Note: the PDK is modified. The flow below ran on ASAP7 with modified .lib files, in which the cells' delays, pin capacitances and power were randomly rescaled. The results are therefore not those of the original ASAP7. The other PDK files (.lef, .gds, wire RC) are unchanged.

==> config.mk <==
export PLATFORM = asap7
export DESIGN_NAME = compare_serial
export DESIGN_NICKNAME = d
export VERILOG_FILES = /design/src/rtl/cmp_pkg.sv /design/src/rtl/add_digit.sv /design/src/rtl/compare_serial.sv
export SDC_FILE = /design/constraint.sdc
export NUM_CORES = 1
export LEC_CHECK = 0
export ABC_AREA = 0
export BC_NLDM_LIB_FILES = /design/modified/asap7sc7p5t_AO_RVT_FF_nldm_211120.lib /design/modified/asap7sc7p5t_INVBUF_RVT_FF_nldm_220122.lib /design/modified/asap7sc7p5t_OA_RVT_FF_nldm_211120.lib /design/modified/asap7sc7p5t_SIMPLE_RVT_FF_nldm_211120.lib /design/modified/asap7sc7p5t_SEQ_RVT_FF_nldm_220123.lib
export BUFFER_PORTS_ARGS = -buffer_cell BUFx2_ASAP7_75t_R
export CAP_MARGIN = 30
export CELL_PAD_IN_SITES_DETAIL_PLACEMENT = 0
export CELL_PAD_IN_SITES_GLOBAL_PLACEMENT = 1
export CORE_UTILIZATION = 43
export CORNER = BC
export DETAILED_ROUTE_END_ITERATION = 6
export PLACE_DENSITY_LB_ADDON = 0.1
export SETUP_SLACK_MARGIN = 50.0
export SLEW_MARGIN = 20
export SYNTH_ARGS = -nofsm -noshare
export SYNTH_HDL_FRONTEND = slang
export SYNTH_HIERARCHICAL = 1
export SYNTH_MINIMUM_KEEP_SIZE = 0
export SYNTH_SLANG_ARGS = --single-unit
==> constraint.sdc <==
# times in ps, capacitances in fF
create_clock -name clk -period 640 [get_ports clk]
set_clock_uncertainty 5 [all_clocks]
set_input_delay 32 -clock clk [delete_from_list [all_inputs] [get_ports clk]]
set_output_delay 32 -clock clk [all_outputs]
set_load 0.5 [all_outputs]
==> src/rtl/cmp_pkg.sv <==
// Shared definitions for the digit-serial comparator: operation codes, FSM
// states and the parameter legality check used at elaboration.
package cmp_pkg;

    typedef enum logic [2:0] {
        OP_SLT  = 3'd0,
        OP_SLTU = 3'd1,
        OP_SEQ  = 3'd2,
        OP_SNE  = 3'd3,
        OP_SGE  = 3'd4,
        OP_SGEU = 3'd5,
        OP_MIN  = 3'd6,
        OP_MAX  = 3'd7
    } op_e;

    typedef enum logic [1:0] {
        ST_IDLE = 2'd0,
        ST_RUN  = 2'd1,
        ST_DONE = 2'd2
    } state_e;

    // The operand must split into a whole number of digits.
    function automatic bit params_legal(input int width, input int digit);
        return (digit > 32'sd0) && (width >= digit) && ((width % digit) == 32'sd0);
    endfunction

endpackage

==> src/rtl/add_digit.sv <==
// One digit slice of the serial subtractor: a DIGIT-bit ripple adder that also
// exposes the carry into its top bit for signed overflow detection.
module add_digit #(
    parameter int DIGIT = 8
) (
    input  logic [DIGIT-1:0] a,
    input  logic [DIGIT-1:0] b,
    input  logic             carry_in,
    output logic [DIGIT-1:0] sum,
    output logic             carry_out,
    output logic             carry_into_msb
);

    logic [DIGIT:0] c_s;

    // Ripple carry chain across the digit.
    always_comb begin
        c_s    = '0;
        sum    = '0;
        c_s[0] = carry_in;
        for (int i = 0; i < DIGIT; i++) begin
            sum[i]   = a[i] ^ b[i] ^ c_s[i];
            c_s[i+1] = (a[i] & b[i]) | (a[i] & c_s[i]) | (b[i] & c_s[i]);
        end
    end

    assign carry_out      = c_s[DIGIT];
    assign carry_into_msb = c_s[DIGIT-1];

endmodule

==> src/rtl/compare_serial.sv <==
// Digit-serial compare unit: computes a - b one digit per cycle, then derives
// signed/unsigned/equality results (or MIN/MAX selection) from the final flags.
module compare_serial
    import cmp_pkg::*;
#(
    parameter int WIDTH = 32,
    parameter int DIGIT = 8
) (
    input  logic             clk,
    input  logic             rst,
    input  logic             in_valid,
    output logic             in_ready,
    input  logic [WIDTH-1:0] operand_a,
    input  logic [WIDTH-1:0] operand_b,
    input  logic [2:0]       op,
    output logic             out_valid,
    input  logic             out_ready,
    output logic [WIDTH-1:0] cmp_res
);

    localparam int N  = WIDTH / DIGIT;
    localparam int CW = (N > 1) ? $clog2(N) : 1;

    generate
        if (!params_legal(WIDTH, DIGIT)) begin : g_bad_params
            $error("compare_serial: WIDTH must be a positive multiple of DIGIT");
        end
    endgenerate

    state_e           state_r;
    state_e           state_s;
    op_e              op_r;
    logic [WIDTH-1:0] a_r;
    logic [WIDTH-1:0] b_r;
    logic [WIDTH-1:0] a_sh_r;
    logic [WIDTH-1:0] nb_sh_r;
    logic [WIDTH-1:0] res_r;
    logic [WIDTH-1:0] res_s;
    logic [CW-1:0]    cnt_r;
    logic             carry_r;
    logic             eq_r;
    logic [DIGIT-1:0] sum_s;
    logic             cout_s;
    logic             cim_s;
    logic             last_s;
    logic             ovf_s;
    logic             slt_s;
    logic             ult_s;
    logic             eq_s;

    // Low digit of a plus low digit of ~b; the initial carry of 1 completes a - b.
    add_digit #(.DIGIT(DIGIT)) u_add_digit (
        .a              (a_sh_r[DIGIT-1:0]),
        .b              (nb_sh_r[DIGIT-1:0]),
        .carry_in       (carry_r),
        .sum            (sum_s),
        .carry_out      (cout_s),
        .carry_into_msb (cim_s)
    );

    assign last_s    = (cnt_r == CW'(N - 1));
    assign in_ready  = (state_r == ST_IDLE);
    assign out_valid = (state_r == ST_DONE);
    assign cmp_res   = res_r;

    // State register.
    always_ff @(posedge clk) begin
        if (rst) begin
            state_r <= ST_IDLE;
        end else begin
            state_r <= state_s;
        end
    end

    // Next-state decode.
    always_comb begin
        state_s = state_r;
        case (state_r)
            ST_IDLE: begin
                if (in_valid) state_s = ST_RUN;
                else          state_s = ST_IDLE;
            end
            ST_RUN: begin
                if (last_s) state_s = ST_DONE;
                else        state_s = ST_RUN;
            end
            ST_DONE: begin
                if (out_ready) state_s = ST_IDLE;
                else           state_s = ST_DONE;
            end
            default: state_s = ST_IDLE;
        endcase
    end

    // Flags are only meaningful on the last digit, when sum_s holds the MSB digit.
    always_comb begin
        ovf_s = cim_s ^ cout_s;
        slt_s = sum_s[DIGIT-1] ^ ovf_s;
        ult_s = ~cout_s;
        eq_s  = eq_r & (sum_s == '0);
        res_s = '0;
        case (op_r)
            OP_SLT:  res_s = {{(WIDTH-1){1'b0}}, slt_s};
            OP_SLTU: res_s = {{(WIDTH-1){1'b0}}, ult_s};
            OP_SEQ:  res_s = {{(WIDTH-1){1'b0}}, eq_s};
            OP_SNE:  res_s = {{(WIDTH-1){1'b0}}, ~eq_s};
            OP_SGE:  res_s = {{(WIDTH-1){1'b0}}, ~slt_s};
            OP_SGEU: res_s = {{(WIDTH-1){1'b0}}, ~ult_s};
            OP_MIN:  res_s = slt_s ? a_r : b_r;
            OP_MAX:  res_s = slt_s ? b_r : a_r;
            default: res_s = '0;
        endcase
    end

    // Operand capture, digit shifting and result register.
    always_ff @(posedge clk) begin
        if (rst) begin
            op_r    <= OP_SLT;
            a_r     <= '0;
            b_r     <= '0;
            a_sh_r  <= '0;
            nb_sh_r <= '0;
            res_r   <= '0;
            cnt_r   <= '0;
            carry_r <= 1'b0;
            eq_r    <= 1'b0;
        end else begin
            case (state_r)
                ST_IDLE: begin
                    if (in_valid) begin
                        op_r    <= op_e'(op);
                        a_r     <= operand_a;
                        b_r     <= operand_b;
                        a_sh_r  <= operand_a;
                        nb_sh_r <= ~operand_b;
                        cnt_r   <= '0;
                        carry_r <= 1'b1;
                        eq_r    <= 1'b1;
                    end
                end
                ST_RUN: begin
                    a_sh_r  <= a_sh_r >> DIGIT;
                    nb_sh_r <= nb_sh_r >> DIGIT;
                    carry_r <= cout_s;
                    eq_r    <= eq_s;
                    cnt_r   <= cnt_r + CW'(1);
                    if (last_s) begin
                        res_r <= res_s;
                    end
                end
                ST_DONE: begin
                end
                default: begin
                end
            endcase
        end
    end

endmodule

==> asap7_excerpts/config.mk <==
# Some lines of asap7/config.mk
# The design's config.mk overrides what is set with ?=.
export DONT_USE_CELLS          = *x1p*_ASAP7* *xp*_ASAP7*
export DONT_USE_CELLS          += SDF* ICG*
export MIN_ROUTING_LAYER       ?= M2
export MIN_CLK_ROUTING_LAYER   ?= M4
export MAX_ROUTING_LAYER       ?= M7
==> asap7_excerpts/tech.lef <==
# Some lines of asap7/lef/asap7_tech_1x_201209.lef
LAYER M1
  TYPE ROUTING ;
  DIRECTION VERTICAL ;
  PITCH 0.036 ;
  WIDTH 0.018 ;
END M1
LAYER M2
  TYPE ROUTING ;
  DIRECTION HORIZONTAL ;
  WIDTH 0.018 ;
  PITCH 0.045 0.036 ;
END M2
LAYER M3
  TYPE ROUTING ;
  DIRECTION VERTICAL ;
  PITCH 0.036 ;
  WIDTH 0.018 ;
END M3
LAYER M4
  TYPE ROUTING ;
  DIRECTION HORIZONTAL ;
  PITCH 0.048 ;
  WIDTH 0.024 ;
END M4
LAYER M5
  TYPE ROUTING ;
  DIRECTION VERTICAL ;
  PITCH 0.048 ;
  WIDTH 0.024 ;
END M5
LAYER M6
  TYPE ROUTING ;
  DIRECTION HORIZONTAL ;
  PITCH 0.064 ;
  WIDTH 0.032 ;
END M6
LAYER M7
  TYPE ROUTING ;
  DIRECTION VERTICAL ;
  PITCH 0.064 ;
  WIDTH 0.032 ;
  TYPE ROUTING ;
  DIRECTION VERTICAL ;
END M7
# Some lines of asap7/lef/asap7sc7p5t_28_R_1x_220121a.lef
SITE asap7sc7p5t
  CLASS CORE ;
  SIZE 0.054 BY 0.270 ;
END asap7sc7p5t
==> asap7_excerpts/setRC.tcl <==
# Some lines of asap7/setRC.tcl
# Resistance in kohm and capacitance in fF, per um of wire. Final timing uses extracted values instead.
set_layer_rc -layer M2 -resistance 4.62311E-02 -capacitance 1.84542E-01
set_layer_rc -layer M3 -resistance 3.63251E-02 -capacitance 1.53955E-01
set_layer_rc -layer M4 -resistance 2.03083E-02 -capacitance 1.89434E-01
set_layer_rc -layer M5 -resistance 1.93005E-02 -capacitance 1.71593E-01
set_layer_rc -layer M6 -resistance 1.18619E-02 -capacitance 1.76146E-01
set_layer_rc -layer M7 -resistance 1.25311E-02 -capacitance 1.47030E-01
set_wire_rc -signal -resistance 3.23151E-02 -capacitance 1.73323E-01
set_wire_rc -clock -resistance 5.13971E-02 -capacitance 1.44549E-01
==> asap7_excerpts/modified/cells.lib <==
/* Modified .lib (not the original ASAP7 values) */
/* An excerpt, not the whole library; the values are the modified ones that the flow read. Cells:
   for some kinds of gate, the type with the most instances after synthesis (run 1). Some cells of
   the worst setup path after layout (run 1) are included. Some of that path's arcs have their delay
   table, with only the index points near the path's slews and loads. Of an arc's conditions, only
   those that set its delay on the path are kept. The other tables are samples, cut to their first
   index points. All files have the units and conditions of the first. Other cells, attributes and
   tables are omitted. */
/* /design/modified/asap7sc7p5t_AO_RVT_FF_nldm_211120.lib (modified) */
library (asap7sc7p5t_AO_RVT_FF_nldm_211120) {
  delay_model : table_lookup;
  capacitive_load_unit (1,ff);
  leakage_power_unit : "1pW";
  time_unit : "1ps";
  voltage_unit : "1V";
  input_threshold_pct_fall : 50;
  input_threshold_pct_rise : 50;
  nom_voltage : 0.77;
  output_threshold_pct_fall : 50;
  output_threshold_pct_rise : 50;
  slew_lower_threshold_pct_fall : 10;
  slew_lower_threshold_pct_rise : 10;
  slew_upper_threshold_pct_fall : 90;
  slew_upper_threshold_pct_rise : 90;
  lu_table_template (delay_template_7x7_x1) {
    variable_1 : input_net_transition;
    variable_2 : total_output_net_capacitance;
  }
  power_lut_template (power_template_7x7_x1) {
    variable_1 : input_transition_time;
    variable_2 : total_output_net_capacitance;
  }
  cell (AOI211x1_ASAP7_75t_R) {
    area : 0.17496;
    leakage_power () {
      value : 130.93;
    }
    pin (Y) {
      direction : output;
      function : "(!A1 * !B * !C) + (!A2 * !B * !C)";
      timing () {
        related_pin : "A1";
        timing_sense : negative_unate;
        timing_type : combinational;
        cell_rise (delay_template_7x7_x1) {
          index_1 ("5, 10, 20");
          index_2 ("0.72, 1.44");
          values ( \
            "9.33785, 12.0106", \
            "10.3571, 13.0421", \
            "11.8612, 14.7425" \
          );
        }
      }
      internal_power () {
        related_pin : "C";
        when : "(!A1 * !A2 * !B)";
        rise_power (power_template_7x7_x1) {
          index_1 ("5, 10");
          index_2 ("0.72, 1.44, 2.88");
          values ( \
            "0.492381, 0.500967, 0.5087", \
            "0.481398, 0.487229, 0.495199" \
          );
        }
      }
    }
    pin (A1) {
      direction : input;
      capacitance : 0.961558;
      rise_capacitance : 0.952455;
      fall_capacitance : 0.961558;
    }
    pin (A2) {
      direction : input;
      capacitance : 1.04685;
      rise_capacitance : 1.03025;
      fall_capacitance : 1.04685;
    }
    pin (B) {
      direction : input;
      capacitance : 1.02383;
      rise_capacitance : 1.0067;
      fall_capacitance : 1.02383;
    }
    pin (C) {
      direction : input;
      capacitance : 1.11266;
      rise_capacitance : 1.11266;
      fall_capacitance : 1.11093;
    }
  }
}
/* /design/modified/asap7sc7p5t_INVBUF_RVT_FF_nldm_220122.lib (modified) */
library (asap7sc7p5t_INVBUF_RVT_FF_nldm_211120) {
  lu_table_template (delay_template_7x7_x1) {
    variable_1 : input_net_transition;
    variable_2 : total_output_net_capacitance;
  }
  cell (BUFx2_ASAP7_75t_R) {
    area : 0.0729;
    leakage_power () {
      value : 177.436;
    }
    pin (Y) {
      direction : output;
      function : "A";
    }
    pin (A) {
      direction : input;
      capacitance : 0.588583;
      rise_capacitance : 0.588583;
      fall_capacitance : 0.58824;
    }
  }
  cell (BUFx6f_ASAP7_75t_R) {
    area : 0.1458;
    pin (Y) {
      direction : output;
      function : "A";
      timing () {
        related_pin : "A";
        timing_sense : positive_unate;
        timing_type : combinational;
        cell_fall (delay_template_7x7_x1) {
          index_1 ("20, 40");
          index_2 ("5.76, 11.52, 23.04, 46.08");
          values ( \
            "18.0847, 20.795, 25.6444, 34.9128", \
            "22.59, 25.426, 30.38, 39.6808" \
          );
        }
      }
    }
    pin (A) {
      direction : input;
      capacitance : 1.35982;
      rise_capacitance : 1.35982;
      fall_capacitance : 1.35621;
    }
  }
  cell (INVx1_ASAP7_75t_R) {
    area : 0.04374;
    leakage_power () {
      value : 85.4544;
    }
    pin (Y) {
      direction : output;
      function : "!A";
    }
    pin (A) {
      direction : input;
      capacitance : 0.888831;
      rise_capacitance : 0.888781;
      fall_capacitance : 0.888831;
    }
  }
  cell (INVx2_ASAP7_75t_R) {
    area : 0.05832;
    pin (Y) {
      direction : output;
      function : "!A";
      timing () {
        related_pin : "A";
        timing_sense : negative_unate;
        timing_type : combinational;
        cell_rise (delay_template_7x7_x1) {
          index_1 ("40, 80");
          index_2 ("1.44, 2.88, 5.76");
          values ( \
            "14.1616, 19.2869, 27.2965", \
            "19.0178, 26.0118, 36.6787" \
          );
        }
      }
    }
    pin (A) {
      direction : input;
      capacitance : 1.71659;
      rise_capacitance : 1.71534;
      fall_capacitance : 1.71659;
    }
  }
}
/* /design/modified/asap7sc7p5t_OA_RVT_FF_nldm_211120.lib (modified) */
library (asap7sc7p5t_OA_RVT_FF_nldm_211120) {
  lu_table_template (delay_template_7x7_x1) {
    variable_1 : input_net_transition;
    variable_2 : total_output_net_capacitance;
  }
  power_lut_template (power_template_7x7_x1) {
    variable_1 : input_transition_time;
    variable_2 : total_output_net_capacitance;
  }
  cell (OA211x2_ASAP7_75t_R) {
    area : 0.11664;
    leakage_power () {
      value : 253.8;
    }
    pin (Y) {
      direction : output;
      function : "(A1 * B * C) + (A2 * B * C)";
      timing () {
        related_pin : "B";
        timing_sense : positive_unate;
        timing_type : combinational;
        when : "(A1 * !A2 * C)";
        cell_rise (delay_template_7x7_x1) {
          index_1 ("20, 40");
          index_2 ("1.44, 2.88, 5.76");
          values ( \
            "34.0155, 38.2393, 45.2582", \
            "38.9263, 43.1861, 50.2977" \
          );
        }
      }
      internal_power () {
        related_pin : "C";
        when : "(!A1 * A2 * B)";
        rise_power (power_template_7x7_x1) {
          index_1 ("5, 10, 20");
          index_2 ("1.44, 2.88, 5.76");
          values ( \
            "0.290245, 0.297833, 0.309511", \
            "0.287554, 0.294884, 0.306664", \
            "0.284213, 0.290406, 0.294018" \
          );
        }
      }
    }
    pin (A1) {
      direction : input;
      capacitance : 0.638576;
      rise_capacitance : 0.633234;
      fall_capacitance : 0.638576;
    }
    pin (A2) {
      direction : input;
      capacitance : 0.673094;
      rise_capacitance : 0.672679;
      fall_capacitance : 0.673094;
    }
    pin (B) {
      direction : input;
      capacitance : 0.51568;
      rise_capacitance : 0.51568;
      fall_capacitance : 0.507743;
    }
    pin (C) {
      direction : input;
      capacitance : 0.527768;
      rise_capacitance : 0.527768;
      fall_capacitance : 0.518188;
    }
  }
}
/* /design/modified/asap7sc7p5t_SIMPLE_RVT_FF_nldm_211120.lib (modified) */
library (asap7sc7p5t_SIMPLE_RVT_FF_nldm_250407) {
  lu_table_template (delay_template_7x7) {
    variable_1 : input_net_transition;
    variable_2 : total_output_net_capacitance;
  }
  cell (AND2x2_ASAP7_75t_R) {
    area : 0.08748;
    cell_leakage_power : 137.998;
    leakage_power () {
      value : 137.998;
    }
    pin (Y) {
      direction : output;
      function : "(A * B)";
      timing () {
        related_pin : "A";
        timing_sense : positive_unate;
        timing_type : combinational;
        cell_rise (delay_template_7x7) {
          index_1 ("5, 10");
          index_2 ("1.44, 2.88, 5.76");
          values ( \
            "22.4295, 26.2701, 32.8952", \
            "23.9266, 27.7635, 34.3799" \
          );
        }
      }
    }
    pin (A) {
      direction : input;
      capacitance : 0.718219;
      rise_capacitance : 0.718219;
      fall_capacitance : 0.70388;
    }
    pin (B) {
      direction : input;
      capacitance : 0.732804;
      rise_capacitance : 0.731697;
      fall_capacitance : 0.732804;
    }
  }
  cell (FAx1_ASAP7_75t_R) {
    area : 0.20412;
    cell_leakage_power : 389.752;
    leakage_power () {
      value : 389.752;
    }
    pin (CON) {
      direction : output;
      function : "(!A * !B) + (!A * !CI) + (!B * !CI)";
      timing () {
        related_pin : "CI";
        timing_sense : negative_unate;
        timing_type : combinational;
        when : "(!A * B)";
        cell_rise (delay_template_7x7) {
          index_1 ("10, 20, 40, 80");
          index_2 ("1.44, 2.88");
          values ( \
            "26.3305, 37.0063", \
            "30.6204, 41.3073", \
            "38.8746, 50.1971", \
            "50.4732, 65.1276" \
          );
        }
      }
    }
    pin (SN) {
      direction : output;
      function : "(A * B * !CI) + (A * !B * CI) + (!A * B * CI) + (!A * !B * !CI)";
    }
    pin (A) {
      direction : input;
      capacitance : 2.51323;
      rise_capacitance : 2.51323;
      fall_capacitance : 2.51092;
    }
    pin (B) {
      direction : input;
      capacitance : 2.75764;
      rise_capacitance : 2.75361;
      fall_capacitance : 2.75764;
    }
    pin (CI) {
      direction : input;
      capacitance : 2.03109;
      rise_capacitance : 2.02832;
      fall_capacitance : 2.03109;
    }
  }
  cell (NAND2x1_ASAP7_75t_R) {
    area : 0.08748;
    cell_leakage_power : 192.78;
    leakage_power () {
      value : 192.78;
    }
    pin (Y) {
      direction : output;
      function : "(!A) + (!B)";
      timing () {
        related_pin : "A";
        timing_sense : negative_unate;
        timing_type : combinational;
        cell_rise (delay_template_7x7) {
          index_1 ("5, 10, 20");
          index_2 ("0.72, 1.44");
          values ( \
            "7.28964, 9.17177", \
            "8.83034, 10.7237", \
            "11.5566, 13.8094" \
          );
        }
      }
    }
    pin (A) {
      direction : input;
      capacitance : 1.28399;
      rise_capacitance : 1.28399;
      fall_capacitance : 1.24392;
    }
    pin (B) {
      direction : input;
      capacitance : 1.28585;
      rise_capacitance : 1.28394;
      fall_capacitance : 1.28585;
    }
  }
  cell (NOR2x1_ASAP7_75t_R) {
    area : 0.08748;
    cell_leakage_power : 66.5157;
    leakage_power () {
      value : 66.5157;
    }
    pin (Y) {
      direction : output;
      function : "(!A * !B)";
      timing () {
        related_pin : "A";
        timing_sense : negative_unate;
        timing_type : combinational;
        cell_rise (delay_template_7x7) {
          index_1 ("5, 10, 20");
          index_2 ("0.72, 1.44, 2.88");
          values ( \
            "6.93307, 8.86336, 12.6387", \
            "8.1784, 10.1703, 13.9646", \
            "9.78279, 12.1577, 16.3737" \
          );
        }
      }
    }
    pin (A) {
      direction : input;
      capacitance : 1.43806;
      rise_capacitance : 1.38963;
      fall_capacitance : 1.43806;
    }
    pin (B) {
      direction : input;
      capacitance : 1.45753;
      rise_capacitance : 1.45753;
      fall_capacitance : 1.45494;
    }
  }
  cell (OR3x1_ASAP7_75t_R) {
    area : 0.08748;
    cell_leakage_power : 123.043;
    leakage_power () {
      value : 123.043;
    }
    pin (Y) {
      direction : output;
      function : "(A) + (B) + (C)";
    }
    pin (A) {
      direction : input;
      capacitance : 0.738675;
      rise_capacitance : 0.738675;
      fall_capacitance : 0.737288;
    }
    pin (B) {
      direction : input;
      capacitance : 0.692901;
      rise_capacitance : 0.67965;
      fall_capacitance : 0.692901;
    }
    pin (C) {
      direction : input;
      capacitance : 0.730283;
      rise_capacitance : 0.715474;
      fall_capacitance : 0.730283;
    }
  }
  cell (OR3x2_ASAP7_75t_R) {
    area : 0.10206;
    pin (Y) {
      direction : output;
      function : "(A) + (B) + (C)";
      timing () {
        related_pin : "C";
        timing_sense : positive_unate;
        timing_type : combinational;
        cell_fall (delay_template_7x7) {
          index_1 ("10, 20");
          index_2 ("2.88, 5.76");
          values ( \
            "32.761, 38.2298", \
            "34.7276, 40.2046" \
          );
        }
      }
    }
    pin (A) {
      direction : input;
      capacitance : 0.739665;
      rise_capacitance : 0.739665;
      fall_capacitance : 0.738496;
    }
    pin (B) {
      direction : input;
      capacitance : 0.692841;
      rise_capacitance : 0.67946;
      fall_capacitance : 0.692841;
    }
    pin (C) {
      direction : input;
      capacitance : 0.727051;
      rise_capacitance : 0.712316;
      fall_capacitance : 0.727051;
    }
  }
  cell (XNOR2x2_ASAP7_75t_R) {
    area : 0.16038;
    cell_leakage_power : 317.992;
    leakage_power () {
      value : 317.992;
    }
    pin (Y) {
      direction : output;
      function : "(A * B) + (!A * !B)";
      timing () {
        related_pin : "B";
        timing_sense : negative_unate;
        timing_type : combinational;
        when : "!A";
        cell_fall (delay_template_7x7) {
          index_1 ("10, 20");
          index_2 ("2.88, 5.76");
          values ( \
            "32.6022, 37.4901", \
            "34.8005, 39.6995" \
          );
        }
      }
    }
    pin (A) {
      direction : input;
      capacitance : 1.40691;
      rise_capacitance : 1.39858;
      fall_capacitance : 1.40691;
    }
    pin (B) {
      direction : input;
      capacitance : 1.31864;
      rise_capacitance : 1.31864;
      fall_capacitance : 1.19368;
    }
  }
}
/* /design/modified/asap7sc7p5t_SEQ_RVT_FF_nldm_220123.lib (modified) */
library (asap7sc7p5t_SEQ_RVT_FF_nldm_220123) {
  lu_table_template (delay_template_7x7) {
    variable_1 : input_net_transition;
    variable_2 : total_output_net_capacitance;
  }
  power_lut_template (passive_power_template_7x1) {
    variable_1 : input_transition_time;
  }
  cell (DFFHQNx1_ASAP7_75t_R) {
    area : 0.2916;
    leakage_power () {
      value : 424.968;
    }
    pin (QN) {
      direction : output;
      function : "IQN";
      timing () {
        related_pin : "CLK";
        timing_sense : non_unate;
        timing_type : rising_edge;
        cell_fall (delay_template_7x7) {
          index_1 ("10, 20");
          index_2 ("0.72, 1.44, 2.88");
          values ( \
            "51.6314, 57.0952, 65.9353", \
            "55.7853, 61.2506, 70.0815" \
          );
        }
      }
    }
    pin (CLK) {
      direction : input;
      capacitance : 0.709934;
      rise_capacitance : 0.703731;
      fall_capacitance : 0.709934;
      internal_power () {
        when : "(!D * !QN)";
        fall_power (passive_power_template_7x1) {
          index_1 ("5, 10, 20");
          values ( \
            "1.02191, 1.01366, 1.00632" \
          );
        }
      }
    }
    pin (D) {
      direction : input;
      capacitance : 0.845036;
      rise_capacitance : 0.845036;
      fall_capacitance : 0.842188;
    }
    ff (IQN,IQNN) {
      clocked_on : "CLK";
      next_state : "!D";
    }
  }
}
Results with the modified .lib:
=== Use of the excerpt's cells after synthesis (run 1) ===
{| class="wikitable"
|+ Instances and area
! cell type !! number !! total area (um2)
|-
| DFFHQNx1 || 169 || 49.280
|-
| OA211x2 || 139 || 16.213
|-
| NAND2x1 || 92 || 8.048
|-
| BUFx2 || 65 || 4.738
|-
| INVx1 || 58 || 2.537
|-
| AOI211x1 || 48 || 8.398
|-
| NOR2x1 || 20 || 1.750
|-
| INVx2 || 18 || 1.050
|-
| AND2x2 || 11 || 0.962
|-
| FAx1 || 8 || 1.633
|-
| OR3x1 || 5 || 0.437
|-
| XNOR2x2 || 4 || 0.642
|-
| BUFx6f || 1 || 0.146
|-
| other types (16) || 149 || 16.475
|-
| total || 787 || 112.310
|}

=== Slew, load and delay along the final worst setup path (run 1) ===
Extracted parasitics: loads include the wires, and delays are computed at the effective capacitance, not at the whole load.

* Path type: flip-flop to flip-flop
* Clock arrival at the launching flip-flop: 64.7 ps

{| class="wikitable"
|+ Arc by arc
! cell type !! timing arc !! edges !! input wire delay (ps) !! input slew (ps) !! fanout !! output load (fF) !! cell delay (ps) !! arrival at the output (ps)
|-
| DFFHQNx1 || CLK->QN || rise->fall || 0.0 || 15.4 || 2 || 1.69 || 60.8 || 125.5
|-
| INVx1 || A->Y || fall->rise || 0.1 || 28.7 || 1 || 2.83 || 23.4 || 149.0
|-
| FAx1 || B->CON || rise->fall || 0.2 || 30.3 || 1 || 1.85 || 33.5 || 182.7
|-
| INVx2 || A->Y || fall->rise || 0.1 || 42.1 || 1 || 2.09 || 16.7 || 199.6
|-
| FAx1 || CI->CON || rise->fall || 0.2 || 20.5 || 1 || 2.07 || 29.7 || 229.5
|-
| FAx1 || CI->CON || fall->rise || 0.1 || 44.9 || 1 || 1.79 || 43.1 || 272.7
|-
| INVx2 || A->Y || rise->fall || 0.1 || 58.9 || 1 || 2.13 || 15.2 || 288.0
|-
| FAx1 || CI->CON || fall->rise || 0.2 || 21.1 || 1 || 1.75 || 33.4 || 321.6
|-
| INVx2 || A->Y || rise->fall || 0.0 || 50.6 || 1 || 2.13 || 14.6 || 336.2
|-
| FAx1 || CI->CON || fall->rise || 0.2 || 19.6 || 1 || 1.83 || 33.3 || 369.7
|-
| INVx2 || A->Y || rise->fall || 0.1 || 51.4 || 1 || 2.18 || 14.8 || 384.6
|-
| FAx1 || CI->CON || fall->rise || 0.2 || 19.9 || 1 || 2.07 || 35.3 || 420.1
|-
| FAx1 || CI->CON || rise->fall || 0.1 || 54.9 || 1 || 1.77 || 38.5 || 458.7
|-
| INVx2 || A->Y || fall->rise || 0.1 || 49.6 || 2 || 3.01 || 21.1 || 479.9
|-
| FAx1 || CI->SN || rise->fall || 0.4 || 26.2 || 1 || 1.75 || 63.6 || 543.9
|-
| INVx2 || A->Y || fall->rise || 0.1 || 54.5 || 2 || 2.47 || 20.0 || 564.0
|-
| XNOR2x2 || A->Y || rise->rise || 0.3 || 24.8 || 2 || 2.17 || 29.6 || 593.9
|-
| XNOR2x2 || B->Y || rise->fall || 0.2 || 13.0 || 3 || 4.11 || 35.2 || 629.2
|-
| OR3x2 || C->Y || fall->fall || 0.3 || 18.5 || 4 || 5.15 || 38.2 || 667.7
|-
| BUFx6f || A->Y || fall->fall || 0.7 || 26.0 || 10 || 15.88 || 20.6 || 689.1
|-
| OAI21x1 || A2->Y || fall->rise || 6.2 || 27.3 || 1 || 0.71 || 17.0 || 712.2
|-
| OA211x2 || B->Y || rise->rise || 0.1 || 24.5 || 1 || 0.97 || 33.7 || 746.0
|}

* Arrival: 746.1 ps
* Required time: 680.2 ps
* Setup slack: -65.9 ps

Results with the modified .lib:
==> flow_summary_export.csv, run 1 <==
group,metric,value,unit
drt,via_per_inst,7.13,
drt,vias,7998,
placed_design,io_buffer_count,104,
setup_path,rrSetupSlack,-66,ps
finish,syn_to_final_growth,20.7,%
outcome,violations,"setup timing",
setup_path,worst_r2r_startpoint,"nb_sh_r[0]",
yosys,synthCells,787,
die,die_y,18.2,µm
clock_tree,numCtsBuffers,17,
hold_path,hp-class,"in -> reg",
finish,utilization,52.9,%
yosys,syn-num-nets,866,
die,row_count,59,
placed_design,pre_cts_ws,-79.6,ps
setup_path,r2r_end,"cmp_res[30]",
setup_path,worstPathArrival,746,ps
placed_design,dp.final_hpwl,1760,µm
setup_path,critical_path_class,"reg -> reg",
sta,tns,-1927,ps
finish,layout_commonest_cell,"BUFx2",
clock_tree,clkTransAtPathRegs,17,ps
sta,hold_ws,1.21,ps
die,core_area,256,µm²
sta,fin_crit_sh,110,%
clock_tree,clock_sink_count,169,
die,die-area,330,µm²
setup_path,crit_required,680,ps
finish,fin_area,136,µm²
placed_design,dp_cells,957,
sta,rsz0062_at_grt,"true",
yosys,synth_warnings,33,
hold_path,min_from,"out_ready",
power_and_ir_drop,powerDensity,9200,nW/µm²
die,start_util,43.8,%
global_route,grt_pass1_vias,7301,
yosys,synthArstFlopShare,0,%
drt,drc,0,
sta,layout_setup_ws,-65.9,ps
clock_tree,worstSkewPairLatency,65,ps
sta,worst_slew_pin_slew,239,ps
sta,hold_violations,0,
placed_design,place.gp.congestion,0.592,
finish,n_fill_cell,1263,
power_and_ir_drop,p_leak,203,nW
global_route,grt_max_degree,67,
drt,ant_nets,0,
setup_path,crit_fanout,10,
finish,multi_input_area,52.9,µm²
yosys,yosysSeqAreaShare,43.9,%
finish,mostFrequentLayoutCells,"BUFx2, DFFHQNx1, OA211x2",
run,maxCapViolations,0,
clock_tree,cts_tree,"built",
setup_path,rr_worst_depth,21,
yosys,synth_area_per_cell,0.143,µm²
sta,setup_viol,32,
finish,nets,1069,
finish,instances_no_fill,1121,
sta,fmax,1420,MHz
yosys,synth_cell_types,29,
finish,regArea,49.3,µm²
finish,drive_gt1_share,52.5,%
outcome,status,"complete, but fails checks",
clock_tree,cts_buffer_depth,2,
global_route,grt_use_total,9.40,%
clock_tree,ctsRootBufferMaster,"BUFx4",
sta,fin_crit,706,ps
power_and_ir_drop,ir_worst_vdd,2750,µV
global_route,gr-total-overflow,0,
die,die_w,18.2,µm
sta,max_slew_margin,25.2,%
power_and_ir_drop,power,1.25,mW
sta,drv_slew,0,
setup_path,cp-start-kind,"register",
finish,insertedDiodeCount,0,
yosys,ys.flop_type,"DFFHQNx1",
setup_path,worstSetupEndpoint,"cmp_res[30]",
drt,drt_wl_total,2560,µm
drt,drt_iter0_markers,183,
clock_tree,h-tree-depth,4,
yosys,netlist_area,112,µm²
setup_path,endpoint_kind,"register",
drt,wl_per_cell,2.28,µm
setup_path,critPathLaunch,"nb_sh_r[0]",
die,io_pins,105,
global_route,grt_pass1_wl,3910,µm
yosys,ys_seq_elements,169,
placed_design,placed_area,120,µm²
drt,dr.pass1.iters,4,
logic make-up (layout without fill, tap and decap cells):
family,after synthesis,count (layout),synth area share (%)
compound gates,313,313,33.9
flops,169,169,43.9
buf+inv,154,370,9.19
simple gates,138,138,10.8
fa+ha+maj,8,8,1.45
xor+xnor,5,5,0.727
worst min-delay path by stage:
stage,endpoint,slack (ps),cells after the start
after floorplan,nb_sh_r[24],40,2
after global placement,a_sh_r[8],52,1
after detailed placement,a_sh_r[23],52,1
after CTS,b_r[20],0.03,3
after global routing,a_r[17],0.5,3
final,state_r[1],1,3
critical path, cell delays in order (launching register included):
cell      delay, ps
DFFHQNx1         61
INVx1            23
FAx1             34
INVx2            17
FAx1             30
FAx1             43
INVx2            15
FAx1             33
INVx2            15
FAx1             33
INVx2            15
FAx1             35
FAx1             39
INVx2            21
FAx1             64
INVx2            20
XNOR2x2          30
XNOR2x2          35
OR3x2            38
BUFx6f           21
OAI21x1          17
OA211x2          34
area by class of cell:
type                            count  share of cell area, %
Tap cell                          118                   2.54
Timing Repair Buffer              261                   15.0
Multi-Input combinational cell    464                   39.0
Inverter                           77                   2.76
Clock buffer                       22                   3.62
Sequential cell                   169                   36.4
Clock inverter                     10                  0.721
sequential cells by signal, indices dropped and copies added, names as in the netlist:
register / count
carry_r: 1
cmp_res: 32
state_r: 2
a_sh_r: 32
nb_sh_r: 32
b_r: 32
a_r: 32
cnt_r: 2
op_r: 3
eq_r: 1
report_power, final:
| part | total, mW | internal (mW) | switching, mW |
|---|---|---|---|
| Clock | 0.424 | 0.218 | 0.206 |
| Combinational | 0.199 | 0.109 | 0.0906 |
| Sequential | 0.623 | 0.600 | 0.0235 |
| Total | 1.25 | 0.926 | 0.321 |
cells in the mapped netlist, drive strengths merged, types with 3 or more instances:
cell	n	area [µm²]
AND2	12	1.11
AND3	4	0.350
AO21	27	2.36
AO221	3	0.437
AOI211	48	8.40
BUF	77	6.59
DFFHQN	169	49.3
FA	8	1.63
INV	77	3.73
NAND2	92	8.05
NOR2	20	1.75
OA21	52	5.31
OA211	139	16.2
OAI21	33	3.85
OAI22	8	1.17
OR3	5	0.437
OR4	3	0.306
XNOR2	5	0.816
timing repair:
item	4_1_cts	5_1_grt
gates cloned	2	0
hold buffers	103	23
pin swaps	10	2
endpoints found under the hold margin	119	24
setup buffers	3	1
resized for setup	7	3
endpoints found under the setup margin	33	33
metal layers:
metal  routed length (µm)  global-route usage (%)  part of all wire [%]  up-vias
M3                   1150                    17.0                    45      388
M4                    182                    2.89                   7.1       73
M6                      0                       0                     0        0
M1                      -                       -                     -     3137
M5                     70                    2.27                   2.7        0
M7                      0                       0                     0        -
M2                   1150                    24.1                    45     4400
Power figures use the tool's default switching activity.
==> run 2, diff against run 1 <==
==> constraint.sdc (replaced) <==
# times in ps, capacitances in fF
create_clock -name clk -period 640 [get_ports clk]
set_clock_uncertainty 5 [all_clocks]
set_input_delay 64 -clock clk [delete_from_list [all_inputs] [get_ports clk]]
set_output_delay 64 -clock clk [all_outputs]
set_load 0.5 [all_outputs]
Results with the modified .lib:
==> run 2 against run 1 <==
  * The flow still finishes with violations (setup timing)
  * Design area fell by 7.3%
  * Non-clock buffer count fell by 126
  * Global-route usage fell by 0.20 points
  * Total power fell by 3.9%
  * Wire length fell by 2.4%
  * Worst hold slack improved by 16 ps
  * Final cell count fell by 11%
  * Count of clock-buffer cells in the layout fell by 2
  * Clock power fell by 7.3%
  * Critical path type unchanged
==> flow_summary_export.csv, run 2 (same netlist as run 1, synthesis figures left out) <==
group,metric,value,unit
outcome,status,"complete, but fails checks",
outcome,violations,"setup timing",
clock_tree,numCtsBuffers,17,
finish,drive_gt1_share,45.7,%
drt,drt_wl_total,2500,µm
drt,drt_iter0_markers,196,
die,die-area,330,µm²
finish,fin_area,126,µm²
setup_path,crit_required,680,ps
power_and_ir_drop,p_leak,190,nW
drt,via_per_inst,7.60,
setup_path,endpoint_kind,"register",
placed_design,dp.final_hpwl,1780,µm
die,core_area,256,µm²
drt,drc,0,
finish,nets,943,
placed_design,placed_area,120,µm²
clock_tree,clkTransAtPathRegs,19,ps
finish,regArea,49.3,µm²
finish,syn_to_final_growth,11.9,%
power_and_ir_drop,power,1.20,mW
sta,setup_viol,33,
power_and_ir_drop,powerDensity,9530,nW/µm²
sta,drv_slew,0,
finish,layout_commonest_cell,"DFFHQNx1",
finish,mostFrequentLayoutCells,"DFFHQNx1, OA211x2, BUFx2",
drt,vias,7561,
sta,max_slew_margin,32.8,%
placed_design,place.gp.congestion,0.592,
die,die_y,18.2,µm
placed_design,dp_cells,957,
die,start_util,43.8,%
finish,insertedDiodeCount,0,
die,die_w,18.2,µm
finish,multi_input_area,52.9,µm²
sta,fmax,1390,MHz
placed_design,io_buffer_count,104,
setup_path,critical_path_class,"reg -> reg",
clock_tree,ctsHoldBuffers,0,
global_route,grt_use_total,9.20,%
hold_path,whs_path_depth,2,
hold_path,hp-class,"in -> reg",
sta,rsz0062_at_grt,"true",
setup_path,crit_fanout,10,
finish,instances_no_fill,995,
sta,layout_setup_ws,-77.0,ps
placed_design,pre_cts_ws,-81.1,ps
setup_path,worstPathArrival,757,ps
global_route,grt_pass1_vias,6858,
global_route,grt_pass1_wl,3810,µm
run,maxCapViolations,0,
clock_tree,worstSkewPairLatency,65,ps
drt,ant_nets,0,
drt,wl_per_cell,2.51,µm
global_route,gr-total-overflow,0,
finish,n_fill_cell,1311,
setup_path,cp-start-kind,"register",
sta,fin_crit,717,ps
setup_path,rr_worst_depth,21,
sta,fin_crit_sh,112,%
die,row_count,59,
clock_tree,cts_tree,"built",
power_and_ir_drop,ir_worst_vdd,3020,µV
clock_tree,ctsRootBufferMaster,"BUFx4",
drt,dr.pass1.iters,4,
global_route,grt_max_degree,77,
clock_tree,cts_buffer_depth,2,
sta,hold_violations,0,
clock_tree,clock_sink_count,169,
die,io_pins,105,
clock_tree,h-tree-depth,4,
sta,worst_slew_pin_slew,215,ps
-- run 2: cell type report --
type	count	share of cell area [%]
Tap cell	118	2.74
Clock inverter	12	0.881
Clock buffer	20	3.31
Multi-Input combinational cell	464	42.1
Sequential cell	169	39.2
Timing Repair Buffer	135	8.81
Inverter	77	2.98
-- run 2: layer usage --
| layer | routed length, µm | GRT usage (%) |
|---|---|---|
| M4 | 175 | 2.21 |
| M2 | 1150 | 24.6 |
| M3 | 1100 | 16.4 |
| M6 | 1 | 0 |
| M7 | 0 | 0 |
| M5 | 64 | 2.15 |
-- run 2: worst max-delay path, cell delays in order, from the launching register on --
cell	delay, ps
DFFHQNx1	61
INVx1	23
FAx1	33
INVx2	17
FAx1	32
FAx1	42
INVx2	16
FAx1	35
INVx2	15
FAx1	34
INVx2	15
FAx1	40
FAx1	37
INVx2	23
FAx1	65
INVx2	20
XNOR2x2	30
XNOR2x2	35
OR3x2	37
BUFx6f	20
OAI21x1	17
OA211x2	34
-- run 2: what timing repair did --
item | in CTS | in global routing
setup buffers | 2 | 2
pin swaps | 9 | 5
hold endpoints to repair | 0 | 0
gates cloned | 1 | 1
endpoints found under the setup margin | 33 | 33
gates resized for setup | 6 | 3
-- run 2: power breakdown --
group / total (mW) / internal (mW) / switching [mW]
clock network: 0.393 / 0.185 / 0.208
registers: 0.623 / 0.599 / 0.0236
logic: 0.182 / 0.0958 / 0.0861
total: 1.20 / 0.880 / 0.318
-- run 2: worst paths after layout --
kind / from / endpoint / slack [ps]
max: nb_sh_r[0] / cmp_res[31] / -77
max reg2reg: nb_sh_r[0] / cmp_res[31] / -77
min reg2reg: a_sh_r[23] / a_sh_r[23] / 52
min: operand_b[4] / b_r[4] / 18
-- run 2: through the flow --
stage               util (%)  hold WS [ps]  TNS, ps
floorplan                  -          49.8    -1803
global placement        46.6          51.7    -2175
detailed placement      46.7          51.7    -2505
CTS                     48.9          16.9    -2082
global route            49.0          13.9    -3088
finish                  49.0          17.6    -2328
==> run 3, diff against run 2 <==
--- a/config.mk
+++ b/config.mk
@@ -5,7 +5,7 @@
 export SDC_FILE = /design/constraint.sdc
 export NUM_CORES = 1
 export LEC_CHECK = 0
-export ABC_AREA = 0
+export ABC_AREA = 1
 export BC_NLDM_LIB_FILES = /design/modified/asap7sc7p5t_AO_RVT_FF_nldm_211120.lib /design/modified/asap7sc7p5t_INVBUF_RVT_FF_nldm_220122.lib /design/modified/asap7sc7p5t_OA_RVT_FF_nldm_211120.lib /design/modified/asap7sc7p5t_SIMPLE_RVT_FF_nldm_211120.lib /design/modified/asap7sc7p5t_SEQ_RVT_FF_nldm_220123.lib
 export BUFFER_PORTS_ARGS = -buffer_cell BUFx2_ASAP7_75t_R
 export CAP_MARGIN = 30
Results with the modified .lib:
==> run 3 against run 2 <==
  * The flow now finishes without violations
  * Design area increased by 19%
  * Count of clock-buffer cells in the layout grew 2
  * Sequential share of layout area shrank 6.4 points
  * Via count rose by 21%
  * Area after synthesis is 18% higher
  * First-iteration DRC count is 35% lower
  * Clock power increased by 9.7%
  * Worst hold slack worse by 13 ps
  * Die area rose by 16%
  * Register-to-register slack improved by 81 ps
==> flow_summary_export.csv, run 3 <==
group,metric,value,unit
hold_path,min_from,"operand_a[27]",
yosys,synth_area_per_cell,0.129,µm²
setup_path,rrSetupSlack,4,ps
setup_path,r2r_end,"cmp_res[23]",
clock_tree,ctsHoldBuffers,0,
clock_tree,clkTransAtPathRegs,18,ps
drt,vias,9121,
placed_design,io_buffer_count,104,
sta,setup_viol,0,
yosys,synth_common_cells,"AOI21x1, DFFHQNx1, AO21x1",
clock_tree,ctsRootBufferMaster,"BUFx4",
run,maxCapViolations,0,
die,start_util,43.8,%
placed_design,place.gp.congestion,0.549,
yosys,post-synth-top-area-fraction,37.2,%
die,io_pins,105,
finish,nets,1200,
outcome,status,"finished, final reports clean",
drt,ant_nets,0,
sta,max_slew_margin,28.5,%
global_route,grt_pass1_vias,8159,
drt,drc,0,
yosys,ys.flop_type,"DFFHQNx1",
power_and_ir_drop,p_leak,230,nW
setup_path,rr_worst_depth,23,
power_and_ir_drop,power_frac_comb,27.0,%
yosys,synthSimpleGateAreaFrac,15.3,%
clock_tree,cts_tree,"built",
die,core_area,302,µm²
power_and_ir_drop,seqPwrFrac,43.7,%
global_route,gr-total-overflow,0,
drt,wl_per_cell,2.44,µm
yosys,yosysMostFrequentCell,"AOI21x1",
sta,worst_slew_pin_slew,229,ps
yosys,synth_comb_area_leader,"compound AO/OA/AOI/OAI gates",
power_and_ir_drop,switching_share,31.3,%
hold_path,worstHoldEndpoint,"a_sh_r[27]",
yosys,synth_warnings,33,
global_route,grt_max_degree,54,
setup_path,worst_r2r_startpoint,"nb_sh_r[0]",
clock_tree,cts_buffer_depth,2,
yosys,ys_seq_elements,169,
die,die-area,382,µm²
sta,tns,0,ps
drt,drt_iter0_markers,128,
yosys,yosys.area_share.xor_xnor,0.374,%
power_and_ir_drop,ir_worst_vdd,2600,µV
clock_tree,numCtsBuffers,17,
drt,drt_wl_total,3080,µm
yosys,syn-num-nets,1109,
global_route,grt_pass1_wl,4630,µm
finish,instances_no_fill,1262,
yosys,synth_cell_types,32,
finish,mostFrequentLayoutCells,"AOI21x1, DFFHQNx1, AO21x1",
sta,rsz0062_at_grt,"true",
power_and_ir_drop,powerDensity,9780,nW/µm²
sta,fin_crit_sh,99.4,%
finish,insertedDiodeCount,0,
drt,via_per_inst,7.23,
die,die_y,19.6,µm
yosys,ys_top_cells_by_area,"DFFHQNx1, AOI21x1, AO21x1",
placed_design,dp_cells,1214,
sta,hold_violations,0,
hold_path,hp-class,"in -> reg",
power_and_ir_drop,power_frac_clock,29.3,%
setup_path,worstPathArrival,679,ps
sta,fmax,1570,MHz
placed_design,dp.final_hpwl,2150,µm
yosys,synth_area_leader_cell,"DFFHQNx1",
power_and_ir_drop,switchingPower,460,µW
yosys,netlist_area,132,µm²
global_route,grt_use_total,9.72,%
setup_path,endpoint_kind,"register",
setup_path,cp-start-kind,"register",
setup_path,critical_path_class,"reg -> reg",
finish,layout_commonest_cell,"AOI21x1",
clock_tree,h-tree-depth,4,
finish,syn_to_final_growth,13.4,%
yosys,synth_adder_area_share,1.23,%
power_and_ir_drop,power,1.47,mW
die,die_w,19.6,µm
setup_path,crit_fanout,8,
clock_tree,worstSkewPairLatency,66,ps
drt,dr.pass1.iters,3,
sta,drv_slew,0,
power_and_ir_drop,intPower,1.01,mW
sta,hold_ws,4.57,ps
yosys,synth-compound-area-share,35.6,%
sta,fin_crit,636,ps
finish,drive_gt1_share,31.1,%
yosys,yosysSeqAreaShare,37.2,%
hold_path,whs_path_depth,3,
die,row_count,64,
yosys,synthArstFlopShare,0,%
yosys,synthCells,1030,
clock_tree,clock_sink_count,169,
setup_path,crit_required,683,ps
finish,utilization,49.7,%
==> run 3: cell families after synthesis <==
kind of cell / count (synthesis)
and+or+nand+nor: 210
xor gates and xnor gates: 3
DFF: 169
AOI/OAI and AO/OA: 437
adders and majority gates: 8
buffers and inverters: 203
==> run 3: area by class of cell <==
| type | instances | area [µm²] |
|---|---|---|
| flip-flops and latches | 169 | 49.3 |
| multi-input cells | 659 | 70.9 |
| clock inverters | 10 | 0.977 |
| inverters | 118 | 5.66 |
| fillers | 1665 | 152 |
| well taps | 128 | 3.73 |
| clock buffers | 22 | 4.94 |
| repair buffers | 156 | 14.7 |
==> run 3: per-stage QoR <==
step / setup slack, ps / instance area (µm²)
2_1_floorplan: 5.29 / 133
3_3_place_gp: -3.19 / 140
3_5_place_dp: -11.9 / 140
4_1_cts: 2.28 / 149
5_1_grt: -17.7 / 150
6_report: 3.70 / 150
==> run 3: layer usage <==
layer,GRT usage [%],up-vias,routed length (µm)
M1,-,3583,-
M4,1.94,78,166
M3,17.9,342,1400
M6,0,0,0
M2,25.3,5118,1430
M5,2.23,0,79
M7,0,-,0
==> run 3: timing repair <==
item / in CTS / in global routing
gates resized for setup: 29 / 20
pin swaps: 21 / 13
gates cloned: 4 / 2
setup buffers: 5 / 5
endpoints found under the setup margin: 33 / 33
==> run 3: worst max-delay path, stage by stage (launching register included) <==
cell,delay (ps)
DFFHQNx1,62
INVx2,18
FAx1,31
INVx2,17
FAx1,33
FAx1,42
INVx2,15
FAx1,33
INVx2,14
FAx1,33
INVx2,15
FAx1,39
FAx1,34
INVx2,20
FAx1,54
BUFx3,21
INVx3,9
BUFx6f,14
XOR2x2,24
BUFx6f,19
BUFx12f,21
NAND2x2,11
AOI22x1,11
AOI21x1,11
==> run 3: power by group through the flow <==
stage / Clock, mW / Combinational (mW) / Sequential [mW]
2_1_floorplan: 0 / 0.308 / 0.654
3_3_place_gp: 0 / 0.344 / 0.659
3_5_place_dp: 0 / 0.345 / 0.659
4_1_cts: 0.433 / 0.379 / 0.642
5_1_grt: 0.444 / 0.410 / 0.644
6_report: 0.431 / 0.396 / 0.642
==> run 3: how the worst max path moves through the flow <==
stage | start | endpoint | slack, ps | cells after the start
after detailed placement | a_sh_r[0] | cmp_res[29] | -12 | 23
after global routing | nb_sh_r[0] | cmp_res[15] | -18 | 23
after floorplan | a_sh_r[0] | cmp_res[24] | 5 | 22
after CTS | nb_sh_r[0] | cmp_res[23] | 2 | 23
after global placement | a_sh_r[0] | cmp_res[29] | -3 | 23
final | nb_sh_r[0] | cmp_res[23] | 4 | 23
